[src/rtl/count_event_logger.sv]
// Watches a free-running counter's count, queues WRAP/SKIP/HOLD event words in a small FIFO
// and drains them over valid/ready; also keeps a wrap tally and a sticky drop flag.
module count_event_logger #(
   parameter int CNT_W  = 4,
   parameter int DEPTH  = 4,
   parameter int WRAP_W = 8
) (
   input  logic               clk,
   input  logic               rst_n,
   input  logic [CNT_W-1:0]   count,
   input  logic               evt_ready,
   output logic               evt_valid,
   output logic [CNT_W+1:0]   evt_data,
   output logic [WRAP_W-1:0]  wrap_count,
   output logic               overflow
);

   localparam int PTR_W = $clog2(DEPTH);

   typedef enum logic [1:0] {
      EVT_NONE = 2'b00,
      EVT_WRAP = 2'b01,
      EVT_SKIP = 2'b10,
      EVT_HOLD = 2'b11
   } evt_type_e;

   logic [CNT_W-1:0]  prev_q, prev_d;
   logic              prev_ok_q, prev_ok_d;
   logic              hold_q, hold_d;
   logic [PTR_W:0]    wr_ptr_q, wr_ptr_d;
   logic [PTR_W:0]    rd_ptr_q, rd_ptr_d;
   logic [WRAP_W-1:0] wrap_count_q, wrap_count_d;
   logic              overflow_q, overflow_d;
   logic [CNT_W+1:0]  mem_q [DEPTH];

   evt_type_e         evt_type;
   logic [CNT_W-1:0]  prev_inc;
   logic [CNT_W+1:0]  evt_word;
   logic              fifo_empty;
   logic              fifo_full;
   logic              push_req;
   logic              push;
   logic              pop;

   assign prev_inc = prev_q + CNT_W'(1);
   assign evt_word = {evt_type, count};

   always_comb begin
      evt_type = EVT_NONE;
      hold_d   = hold_q;
      if (prev_ok_q) begin
         if (count == prev_q) begin
            if (!hold_q) begin
               evt_type = EVT_HOLD;
            end
            hold_d = 1'b1;
         end else begin
            hold_d = 1'b0;
            // The all-ones to zero step is also prev+1, so test it before the skip rule.
            if ((prev_q == {CNT_W{1'b1}}) && (count == '0)) begin
               evt_type = EVT_WRAP;
            end else if (count != prev_inc) begin
               evt_type = EVT_SKIP;
            end
         end
      end
   end

   // Full means same slot index on both pointers but opposite lap bits.
   assign fifo_empty = (wr_ptr_q == rd_ptr_q);
   assign fifo_full  = (wr_ptr_q[PTR_W-1:0] == rd_ptr_q[PTR_W-1:0]) &&
                       (wr_ptr_q[PTR_W] != rd_ptr_q[PTR_W]);

   assign pop      = !fifo_empty && evt_ready;
   assign push_req = (evt_type != EVT_NONE);
   assign push     = push_req && (!fifo_full || pop);

   always_comb begin
      prev_d       = count;
      prev_ok_d    = 1'b1;
      wr_ptr_d     = push ? (wr_ptr_q + (PTR_W+1)'(1)) : wr_ptr_q;
      rd_ptr_d     = pop  ? (rd_ptr_q + (PTR_W+1)'(1)) : rd_ptr_q;
      wrap_count_d = wrap_count_q;
      overflow_d   = overflow_q;
      if (evt_type == EVT_WRAP) begin
         wrap_count_d = wrap_count_q + WRAP_W'(1);
      end
      if (push_req && !push) begin
         overflow_d = 1'b1;
      end
   end

   always_ff @(posedge clk or negedge rst_n) begin
      if (!rst_n) begin
         prev_q       <= '0;
         prev_ok_q    <= 1'b0;
         hold_q       <= 1'b0;
         wr_ptr_q     <= '0;
         rd_ptr_q     <= '0;
         wrap_count_q <= '0;
         overflow_q   <= 1'b0;
      end else begin
         prev_q       <= prev_d;
         prev_ok_q    <= prev_ok_d;
         hold_q       <= hold_d;
         wr_ptr_q     <= wr_ptr_d;
         rd_ptr_q     <= rd_ptr_d;
         wrap_count_q <= wrap_count_d;
         overflow_q   <= overflow_d;
      end
   end

   // Storage needs no reset: nothing is visible until the pointers say a slot is occupied.
   always_ff @(posedge clk) begin
      if (push) begin
         mem_q[wr_ptr_q[PTR_W-1:0]] <= evt_word;
      end
   end

   assign evt_valid  = !fifo_empty;
   assign evt_data   = fifo_empty ? '0 : mem_q[rd_ptr_q[PTR_W-1:0]];
   assign wrap_count = wrap_count_q;
   assign overflow   = overflow_q;

endmodule

[config.mk]
export PLATFORM = asap7
export DESIGN_NAME = count_event_logger
export DESIGN_NICKNAME = d
export VERILOG_FILES = /design/src/rtl/count_event_logger.sv
export SDC_FILE = /design/constraint.sdc
export NUM_CORES = 1
export LEC_CHECK = 0
export ABC_AREA = 1
export BUFFER_PORTS_ARGS = -buffer_cell BUFx2_ASAP7_75t_R
export CAP_MARGIN = 10
export CORE_UTILIZATION = 25
export CORNER = TC
export DETAILED_ROUTE_END_ITERATION = 7
export GPL_TIMING_DRIVEN = 0
export PLACE_DENSITY = 0.44
export SYNTH_ARGS = -nofsm -noshare
export SYNTH_HDL_FRONTEND = slang
export SYNTH_SLANG_ARGS = --single-unit
[constraint.sdc]
# times in ps, capacitances in fF
create_clock -name clk -period 890 [get_ports clk]
set_input_delay 89 -clock clk [delete_from_list [all_inputs] [get_ports clk]]
set_output_delay 89 -clock clk [all_outputs]
set_load 3 [all_outputs]
**Word level (Yosys, flattened, before mapping)**

Memory sizes are Yosys's and may differ from the RTL's.
Index checks and enable logic that the tools add are counted.

- Bits of input ports: 7
- Bits in writable memories: 24
- Flip-flop bits (word level): 21
- Word-level logic and storage cells: 39
- Memories: 1

- Equality and inequality tests: 7
- Mux-type cells: 9
- Reduce and logical (&&, ||, !) cells: 11
- Add/sub/neg operators: 4

Memories:

| memory | depth | bits a word | rd ports | clocked after memory_dff | write ports | RTL line | RTL |
|---|---|---|---|---|---|---|---|
| mem_q | 4 | 6 | 1 | 0 | 1 | 34 | `logic [CNT_W+1:0] mem_q [DEPTH];` |

Operators by type and width:

| cell | count |
|---|---|
| $mux W2 | 5 |
| $add A8 B1 Y8 const B | 1 |
| $add A3 B1 Y3 const B | 2 |
| $mux W6 | 1 |
| $logic_and A1 B1 Y1 | 5 |
| $add A4 B1 Y4 const B | 1 |
| $eq A4 B4 Y1 | 1 |
| $eq A4 B4 Y1 const B | 1 |
| $logic_not A4 Y1 | 1 |
| $ne A4 B4 Y1 | 1 |
| $eq A3 B3 Y1 | 1 |
| $logic_not A1 Y1 | 3 |
| $mux W1 | 3 |
| $eq A2 B1 Y1 const B | 1 |
| $eq A2 B2 Y1 | 1 |
| $reduce_bool A2 Y1 | 1 |
| $logic_or A1 B1 Y1 | 1 |
| $ne A1 B1 Y1 | 1 |

**Logic depth before layout (Yosys ltp)**

Gate-level depths: netlist of the first run.

- Depth after elaboration: 10
- Mapped depth: 11
- Mapped depth without buffers: 9

**Worst setup path before layout of the first run**

No wires, ideal clock.

- Kind: in2reg
- Start point: in count[3]
- End point: mem mem_q[1][0] (netlist bit)
- Buffers on the path: 2
- Slack: 542.0 ps
- Data arrival time: 327.6 ps
- Stages on the path: 10
- Required time: 869.5 ps
- Library setup time: 20.5 ps
- Path through: BUFx6f XOR2x1 XOR2x1 NAND2x2 NOR2x2 NOR2x2 OAI21x1 BUFx6f OAI21x1 NAND2x2

- Word-level cells in the longest chain between the ends: 9

RTL lines:

| what | RTL line | RTL |
|---|---|---|
| from (decl) | 10 | `input logic [CNT_W-1:0] count,` |
| $ne A4 B4 Y1 / $logic_not A4 Y1 (equally long branches) | 62, 60 |  |
| $mux W2 / $logic_and A1 B1 Y1 (equally long branches) | 62, 60 |  |
| $mux W2 | 60 | `if ((prev_q == {CNT_W{1'b1}}) && (count == '0)) begin` |
| $mux W2 * | 52 | `if (count == prev_q) begin` |
| $mux W2 * | 51 | `if (prev_ok_q) begin` |
| $reduce_bool A2 Y1 * | 75 | `assign push_req = (evt_type != EVT_NONE);` |
| $logic_and A1 B1 Y1 * | 76 | `assign push = push_req && (!fifo_full \|\| pop);` |
| $mux W1 * | 115 | `if (push) begin` |
| $mux W1 (not written as such) * | 116 | `mem_q[wr_ptr_q[PTR_W-1:0]] <= evt_word;` |
| to (decl) | 34 |  |

Mark *: on every way between the ends. The rest lies on a longest branch, timed or not.

**Worst setup path after layout of the first run**

- Start point: reg rd_ptr_q[0]
- End point: out evt_data[2]

- Word-level cells in the longest chain between the ends: 2

RTL lines:

| what | RTL line | RTL |
|---|---|---|
| from (decl) | 31 | `logic [PTR_W:0] rd_ptr_q, rd_ptr_d;` |
| from (signal assigned) | 107 | `rd_ptr_q <= rd_ptr_d;` |
| $mem_v2 Z4 W6 / $eq A3 B3 Y1 (equally long branches) | - |  |
| $mux W6 * | 121 | `assign evt_data = fifo_empty ? '0 : mem_q[rd_ptr_q[PTR_W-1:0]];` |
| to (decl) | 13 | `output logic [CNT_W+1:0] evt_data,` |

Marked as above.

==> flow_metrics.tcl, run 1 <==
set metrics [dict create \
    grt_max_degree 22 \
    worst_pin_slew_ps 112.2 \
    rsz0062_at_grt "false" \
    final_area_um2 47.11 \
    combPwrFrac_pct 57.2 \
    p_int_uw 194.9 \
    cts-root-buf "BUFx4" \
    num_vias 2413 \
    dp_hpwl_um 530.3 \
    grt_pass1_wl_um 1152 \
    instances_no_fill 436 \
    antennaDiodeCount 0 \
    die_x_um 14.77 \
    die_area_um2 218.2 \
    period_share_pct 46.70 \
    hold_slack_ps 30.96 \
    cts.clk_slew.worst_paths_ps 26 \
    cts_buffers 5 \
    holdBufCountCts 0 \
    required_ps 801 \
    synth_seq_cells 45 \
    cts-htree-levels 2 \
    cts_tree "done" \
    yosysTopAreaCell "DFFASRHQNx1" \
    drcViolationCount 0 \
    cp-startpoint "rd_ptr_q[0]" \
    maxCapViolations 0 \
    drtAntennaViolNets 0 \
    drv_slew 0 \
    overflow 0 \
    p_leak_uw 0.03355 \
    power.switching_uw 136.5 \
    cp.arrival_ps 327 \
    critPathLaunchType "flop" \
    port_buffers 22 \
    ys_seq_area_share_pct 36.68 \
    nNetsFinal 348 \
    finalWirelength_um 718 \
    drt_iter0_drc 33 \
    drive_gt1_share_pct 30.70 \
    initial_utilization_pct 25.22 \
    period_needed_ps 415.7 \
    core_um2 161.7 \
    run_status "finished, final reports clean" \
    synth_top_area_share_pct 19.52 \
    fmax_ghz 2.406 \
    tns_ps 0 \
    row_count 47 \
    yosys_warnings 1 \
    dp.cells 428 \
    pwr_density_cell_nw_per_um2 7034 \
    cts_resized 0 \
    seqPwrFrac_pct 30.0 \
    synth_area_um2 40.78 \
    multi_input_area_um2 21.90 \
    clock_sinks 45 \
    hold_start "count[0]" \
    timing.final.hold_violations 0 \
    maxSlewHeadroom_pct 64.94 \
    placed_area_um2 46.04 \
    place_congestion 0.5088 \
    clk_latency_ps 59 \
    vdd_drop_max_uv 1220 \
    via_per_inst 5.534 \
    endpoint_kind "output pin" \
    clkPwrFrac_pct 12.9 \
    grt_usage_pct 4.395 \
    clock_path_buffers 2 \
    synth_cell_types 30 \
    wl_per_cell_um 1.647 \
    area_delta_synth_final_pct 15.52 \
    cp_max_fo 9 \
    setup_slack_ps 474.3 \
    crit_type "reg -> out" \
    place_ws_ps 492.2 \
    grt_pass1_vias 2329 \
    skew_ps 3.444 \
    setup_viol 0 \
    avgSynthCellArea_um2 0.1401 \
    fillers 760 \
    hold_class "in -> reg" \
    first_pass_iters 4 \
    area.sequential_um2 14.96 \
    syn_inst 291 \
    post-cts-setup-buffers 0 \
    io_pins 23 \
    p_sw_share_pct 41.18 \
    r2r_start "prev_q[1]" \
    synthTopCellsByArea "DFFASRHQNx1 20%, DFFHQNx1 17%, NAND3x1 6.3%" \
    die_h_um 14.77 \
]
[power groups by stage]
stage | logic, uW | registers, uW | clock network, uW
after floorplan | 163 | 101 | 0
after global placement | 191 | 102 | 0
after detailed placement | 192 | 102 | 0
after CTS | 193 | 99.4 | 44.1
after global routing | 201 | 100 | 46.2
final | 189 | 99.3 | 42.7
[cell type report]
type                       instances  area share (%)
buffer                            13           3.838
timing repair buffer              22           3.405
clock buffer                       8           2.259
multi-input combinational        185           46.49
sequential                        45           31.75
inverter                          47           4.395
tap                               94           5.819
tie                               22           2.043
[routing by layer]
layer,wire length (um),global-route usage (%)
M2,324,9.895
M3,339,8.453
M4,38,2.030
M5,16,1.115
M6,0,0
M7,0,0
[worst paths after layout]
check / endpoint / slack (ps) / cells past startpoint
max in group asynchronous: prev_q[2] / 821 / 1
setup / recovery: evt_data[2] / 474 / 6
hold / removal: prev_q[0] / 31 / 1
hold reg to reg: overflow / 56 / 1
min in group asynchronous: rd_ptr_q[0] / 37 / 1
setup reg to reg: wr_ptr_q[1] / 541 / 9
[cell families after synthesis]
group / count (synthesis) / synth area share (%)
AND/OR/NAND/NOR: 97 / 26.60
AO/OA/AOI/OAI: 63 / 17.05
buffers and inverters: 60 / 9.510
flip-flops: 45 / 36.68
XOR/XNOR: 25 / 10.05
other: 1 / 0.1073
[state kept, by name, indices dropped and copies added, names as in the netlist]
| signal | count |
|---|---|
| hold_q | 1 |
| mem_q | 24 |
| overflow | 1 |
| prev_ok_q | 1 |
| prev_q | 4 |
| rd_ptr_q | 3 |
| wr_ptr_q | 3 |
| wrap_count | 8 |
[cells in the final DEF (no fill, tap or decap), drive strengths merged, types with 4 or more instances in the layout]
master and count:
DFFHQN 24, OA21 19, AO21 7, AND3 4
XNOR2 10, NAND3 16, TIEHI 22, DFFASRHQN 21
INV 47, AND4 9, OAI21 21, NOR2 28
AND2 5, AO22 6, NAND2 31, XOR2 15
BUF 43, AOI21 10
[stage by stage]
| stage | total power (uW) | utilization [%] |
|---|---|---|
| 2_1_floorplan | 263.9 | - |
| 3_3_place_gp | 293.2 | 28.47 |
| 3_5_place_dp | 294.0 | 28.47 |
| 4_1_cts | 336.1 | 29.13 |
| 5_1_grt | 347.4 | 29.13 |
| 6_report | 331.4 | 29.13 |
[cell usage after synthesis]
cell type,count
BUFx6f,6
INVx1,46
XOR2x1,5
NOR2x2,3
NOR3x1,1
BUFx12f,2
TIEHIx1,1
DFFHQNx1,24
AND2x2,4
AND4x1,9
OR3x1,1
OA21x2,19
XNOR2x2,9
AO22x1,6
NOR2x1,25
INVx2,1
AND3x1,4
AOI21x1,10
XNOR2x1,1
AO21x1,7
XOR2x2,10
DFFASRHQNx1,21
BUFx2,4
NAND3x1,16
NAND2x2,13
NAND2x1,18
BUFx4f,1
OAI21x1,21
OR2x2,2
AND2x4,1
[critical path, stage by stage (launching register included)]
cell,delay (ps)
DFFASRHQNx1,58
BUFx2,35
INVx1,46
NOR2x1,39
AO22x1,39
OA21x2,25
BUFx2,23
No activity file was read; power rests on OpenSTA's default activity.
==> run 2, diff against run 1 <==
--- a/config.mk
+++ b/config.mk
@@ -12,7 +12,7 @@
 export CORNER = TC
 export DETAILED_ROUTE_END_ITERATION = 7
 export GPL_TIMING_DRIVEN = 0
-export PLACE_DENSITY = 0.44
+export PLACE_DENSITY = 0.45
 export SYNTH_ARGS = -nofsm -noshare
 export SYNTH_HDL_FRONTEND = slang
 export SYNTH_SLANG_ARGS = --single-unit
==> constraint.sdc (replaced) <==
# times in ps, capacitances in fF
create_clock -name clk -period 355 [get_ports clk]
set_input_delay 35.5 -clock clk [delete_from_list [all_inputs] [get_ports clk]]
set_output_delay 35.5 -clock clk [all_outputs]
set_load 3 [all_outputs]
==> run 2 against run 1 <==
- hold slack lost 30 ps
- core utilization grew 0.50 points
- final cell count grew 3.0%
- design area grew 1.7%
- non-clock buffer count grew 13
- first-iteration DRC count shrank 6.1%
- critical endpoint is now wr_ptr_q[1]
- critical path depth grew 4
- global-route usage shrank 0.093 points
- count of clock-buffer cells in the layout is the same
==> flow_metrics.tcl, run 2 (synthesized netlist as in run 1, its figures left out) <==
set metrics [dict create \
    run_status "finished, final reports clean" \
    final_common_cell "INVx1" \
    num_vias 2435 \
    cp_max_fo 10 \
    drt_iter0_drc 31 \
    required_ps 396 \
    mostFrequentLayoutCells "44 x INVx1, 37 x BUFx2, 25 x NOR2x1, 24 x DFFHQNx1, 22 x TIEHIx1" \
    period_share_pct 96.27 \
    drive_gt1_share_pct 34.08 \
    core_um2 161.7 \
    grt_pass1_vias 2337 \
    wl_m3_um 351 \
    nNetsFinal 361 \
    crit_type "reg -> reg" \
    p_leak_uw 0.03421 \
    reg2reg_depth 10 \
    cts-htree-levels 2 \
    maxSlewHeadroom_pct 64.35 \
    final_area_um2 47.91 \
    grt_max_degree 22 \
    die_h_um 14.77 \
    grt_usage_pct 4.302 \
    dp.cells 428 \
    cts.clk_slew.worst_paths_ps 27 \
    period_needed_ps 341.8 \
    tns_ps 0 \
    timing.final.hold_violations 0 \
    fillers 764 \
    wl_per_cell_um 1.584 \
    endpoint_kind "flop" \
    io_pins 23 \
    vdd_drop_max_uv 2821 \
    drcViolationCount 0 \
    wl_m4_um 31 \
    placed_area_um2 46.04 \
    wl_m2_um 310 \
    worst_pin_slew_ps 114.1 \
    critical-path-slowest-cell "DFFASRHQNx1" \
    cp_cell_sequence "XOR2x1 -> NAND2x1 -> NOR2x1 -> AOI21x1 -> OAI21x1 -> AOI21x1 -> BUFx6f -> BUFx12f -> OAI21x1 -> NAND2x2" \
    row_count 47 \
    cts_buffers 5 \
    instances_no_fill 449 \
    fmax_ghz 2.926 \
    max_stage_delay_ps 80 \
    drv_slew 0 \
    pwr_density_cell_nw_per_um2 17020 \
    setup_viol 0 \
    dp_hpwl_um 528 \
    skew_ps 3.879 \
    place_congestion 0.5049 \
    largest_reg_flops 24 \
    first_pass_iters 2 \
    cts-root-buf "BUFx4" \
    clock_sinks 45 \
    critPathLaunchType "flop" \
    clock_path_buffers 2 \
    cts_tree "done" \
    maxCapViolations 0 \
    port_buffers 22 \
    die_area_um2 218.2 \
    grt_pass1_wl_um 1157 \
    rsz0062_at_grt "true" \
    cp.arrival_ps 382 \
    drtAntennaViolNets 0 \
    initial_utilization_pct 25.22 \
    antennaDiodeCount 0 \
    hold_class "in -> async" \
    area_delta_synth_final_pct 17.48 \
    overflow 0 \
    die_x_um 14.77 \
    clk_latency_ps 58 \
    via_per_inst 5.423 \
    finalWirelength_um 711 \
]
## run 2: cell count changes in the layout (fill, tap and decap cells not counted), moves of 2 or more
cell	previous run	this run
INVx2	1	3
BUFx8	2	0
BUFx3	0	4
INVx1	46	44
BUFx2	26	37
## run 2: routing by layer
metal	track usage [%]	vias up	part of all wire [%]
M7	0	-	0
M4	1.421	14	4.4
M2	9.675	1354	44
M1	-	1017	-
M3	8.681	50	49
M5	1.134	0	2.4
M6	0	0	0
## run 2: timing repair
action                                  CTS  global route
hold buffers                              9             0
endpoints found under the setup margin    6            19
pin swaps                                 0             1
setup buffers                             0             4
hold endpoints to repair                 25             0
resized for setup                         1             2
## run 2: power by group
| group | leakage [uW] | internal [uW] | switching, uW |
|---|---|---|---|
| Sequential | 0.00907 | 229 | 20.5 |
| Combinational | 0.0243 | 207 | 274 |
| Clock | 0.000870 | 36.3 | 48.9 |
## run 2: final cells by class
type / count / area (um2) / area share, %
multi-input combinational: 185 / 21.96 / 45.83
sequential: 45 / 14.96 / 31.22
tap: 94 / 2.741 / 5.721
timing repair buffer: 35 / 2.610 / 5.447
inverter: 47 / 2.100 / 4.382
buffer: 13 / 1.808 / 3.774
tie: 22 / 0.9623 / 2.009
clock buffer: 8 / 0.7727 / 1.613
## run 2: through the flow
stage | utilization (%) | worst slack, ps | hold slack [ps] | total power, uW
detailed placement | 28.47 | 6.773 | 43.30 | 737.6
finish | 29.63 | 13.23 | 0.8002 | 815.5
global route | 29.63 | -1.208 | 1.805 | 854.9
floorplan | - | 32.73 | 14.34 | 661.6
global placement | 28.47 | 7.069 | 43.28 | 736.0
CTS | 29.36 | 3.958 | 2.796 | 823.5
## run 2: path summary, 6_finish.rpt
| check | from | to | slack (ps) |
|---|---|---|---|
| worst max-delay path | prev_q[1] | wr_ptr_q[1] | 13 |
| worst min-delay path | rst_n | wrap_count[1] | 0.8 |
| worst max register to register | prev_q[1] | wr_ptr_q[1] | 13 |
| worst min register to register | overflow | overflow | 56 |
| max in group asynchronous | rst_n | wr_ptr_q[1] | 328 |
| min in group clk | count[3] | prev_q[3] | 12 |
## run 2: critical path: cells and delay by family (launching register included)
kind,cells,cell delay (ps)
buffers and inverters,2,52
DFF,1,80
AOI/OAI and AO/OA,4,103
and+or+nand+nor,3,47
xor gates and xnor gates,1,37
==> run 3, diff against run 2 <==
--- a/config.mk
+++ b/config.mk
@@ -12,6 +12,7 @@
 export CORNER = TC
 export DETAILED_ROUTE_END_ITERATION = 7
 export GPL_TIMING_DRIVEN = 0
+export MAX_ROUTING_LAYER = M5
 export PLACE_DENSITY = 0.45
 export SYNTH_ARGS = -nofsm -noshare
 export SYNTH_HDL_FRONTEND = slang
==> run 3 against run 2 <==
- non-clock buffer count unchanged
- sequential cell count is the same
- clock skew about the same
- critical path depth stayed put
- critical endpoint unchanged
- largest power group unchanged
==> flow_metrics.tcl, run 3 (synthesized netlist as in run 1, its figures left out) <==
set metrics [dict create \
    run_status "finished, final reports clean" \
    largest_reg_flops 24 \
    period_share_pct 96.48 \
    p_sw_share_pct 42.10 \
    clock_sinks 45 \
    die_area_um2 218.2 \
    drive_gt1_share_pct 34.08 \
    maxCapViolations 0 \
    overflow 0 \
    cts.clk_slew.worst_paths_ps 27 \
    setup_viol 0 \
    drtAntennaViolNets 0 \
    endpoint_kind "flop" \
    crit_buf_inv 2 \
    p_leak_uw 0.03421 \
    max_stage_delay_ps 80 \
    row_count 47 \
    period_needed_ps 342.5 \
    drv_slew 0 \
    critPathLaunchType "flop" \
    via_per_inst 5.410 \
    grt_usage_pct 5.598 \
    placed_area_um2 46.04 \
    required_ps 396 \
    seqPwrFrac_pct 30.5 \
    cts-root-buf "BUFx4" \
    grt_max_degree 22 \
    final_common_cell "INVx1" \
    multi_input_area_um2 21.96 \
    cp.arrival_ps 383 \
    vdd_drop_max_uv 2825 \
    crit_type "reg -> reg" \
    area_delta_synth_final_pct 17.48 \
    drt_iter0_drc 34 \
    power.switching_uw 343.4 \
    critical-path-slowest-cell "DFFASRHQNx1" \
    io_pins 23 \
    clkPwrFrac_pct 10.5 \
    cts_buffers 5 \
    dr.max_layer_used "M5" \
    wl_m3_um 352 \
    die_x_um 14.77 \
    skew_ps 3.864 \
    mostFrequentLayoutCells "44 x INVx1, 37 x BUFx2, 25 x NOR2x1, 24 x DFFHQNx1, 22 x TIEHIx1" \
    clock_path_buffers 2 \
    rsz0062_at_grt "true" \
    cp_cell_sequence "XOR2x1 -> NAND2x1 -> NOR2x1 -> AOI21x1 -> OAI21x1 -> AOI21x1 -> BUFx6f -> BUFx12f -> OAI21x1 -> NAND2x2" \
    pwr_density_cell_nw_per_um2 17020 \
    postLayoutCoreUtil_pct 29.63 \
    port_buffers 22 \
    hold_class "in -> async" \
    cts-htree-levels 2 \
    worst_pin_slew_ps 114.0 \
    place_congestion 0.5257 \
    initial_utilization_pct 25.22 \
    p_int_uw 472.2 \
    num_vias 2429 \
    drcViolationCount 0 \
    core_um2 161.7 \
    dp_hpwl_um 528 \
    cp_max_fo 10 \
    combPwrFrac_pct 59.0 \
    wl_m4_um 26 \
    wl_per_cell_um 1.584 \
    timing.final.hold_violations 0 \
    antennaDiodeCount 0 \
    grt_pass1_vias 2335 \
    cts_tree "done" \
    grt_pass1_wl_um 1156 \
    setup_slack_ps 12.49 \
    nNetsFinal 361 \
    clk_latency_ps 58 \
    first_pass_iters 2 \
    area.sequential_um2 14.96 \
    final_area_um2 47.91 \
    wl_m2_um 316 \
    maxSlewHeadroom_pct 64.36 \
    fmax_ghz 2.920 \
    die_h_um 14.77 \
    critPathTopFamily "compound AO/OA/AOI/OAI gates" \
    finalWirelength_um 711 \
    fillers 764 \
    place_ws_ps 6.673 \
]
## run 3: cell counts in the layout (fill, tap and decap cells not counted)
Identical to the previous run, type by type.
## run 3: area by class of cell
class	count	area share [%]
repair buffers	35	5.447
well taps	94	5.721
flip-flops and latches	45	31.22
clock buffers	8	1.613
plain buffers	13	3.774
inverters	47	4.382
multi-input cells	185	45.83
tie cells	22	2.009
## run 3: through the flow
stage / TNS (ps) / instances / hold WS, ps / total power [uW]
after floorplan: 0 / 312 / 14.34 / 661.6
after global placement: 0 / 428 / 43.28 / 736.0
after detailed placement: 0 / 428 / 43.31 / 737.6
after CTS: 0 / 445 / 2.784 / 823.5
after global routing: -1.709 / 449 / 1.836 / 854.9
final: 0 / 449 / 1.117 / 815.6
## run 3: final timing paths
check / from / to / slack (ps) / depth (start not counted)
min in group clk: count[3] / prev_q[3] / 12 / 3
max: prev_q[1] / wr_ptr_q[1] / 12 / 10
min: rst_n / wrap_count[1] / 1 / 2
max reg2reg: prev_q[1] / wr_ptr_q[1] / 12 / 10
max in group asynchronous: rst_n / wr_ptr_q[0] / 328 / 2
min reg2reg: overflow / overflow / 56 / 1
## run 3: per-layer routing
layer  track usage, %  vias up
M6                  -        0
M7                  -        -
M1                  -     1017
M3              8.695       42
M4              1.292       14
M5              1.115        0
M2              9.811     1356
## run 3: what timing repair did
action / 4_1_cts / 5_1_grt
setup buffers: 0 / 4
pin swaps: 0 / 1
hold endpoints to repair: 25 / 0
cloned: 0 / 0
hold buffers: 9 / 0
setup endpoints to repair: 6 / 19
resized for setup: 1 / 2
## run 3: worst reg2reg max path: cells and delay by family, from the launching register on
kind | cells | stage delay, ps
AO/OA/AOI/OAI | 4 | 106
flip-flops | 1 | 80
XOR/XNOR | 1 | 38
AND/OR/NAND/NOR | 3 | 48
buffers and inverters | 2 | 54
## run 3: power by group through the flow
stage	Combinational [uW]	Sequential, uW	Clock [uW]
finish	481	249	85.3
global route	509	252	94.1
CTS	485	249	88.9
detailed placement	482	256	0
global placement	481	255	0
floorplan	408	254	0
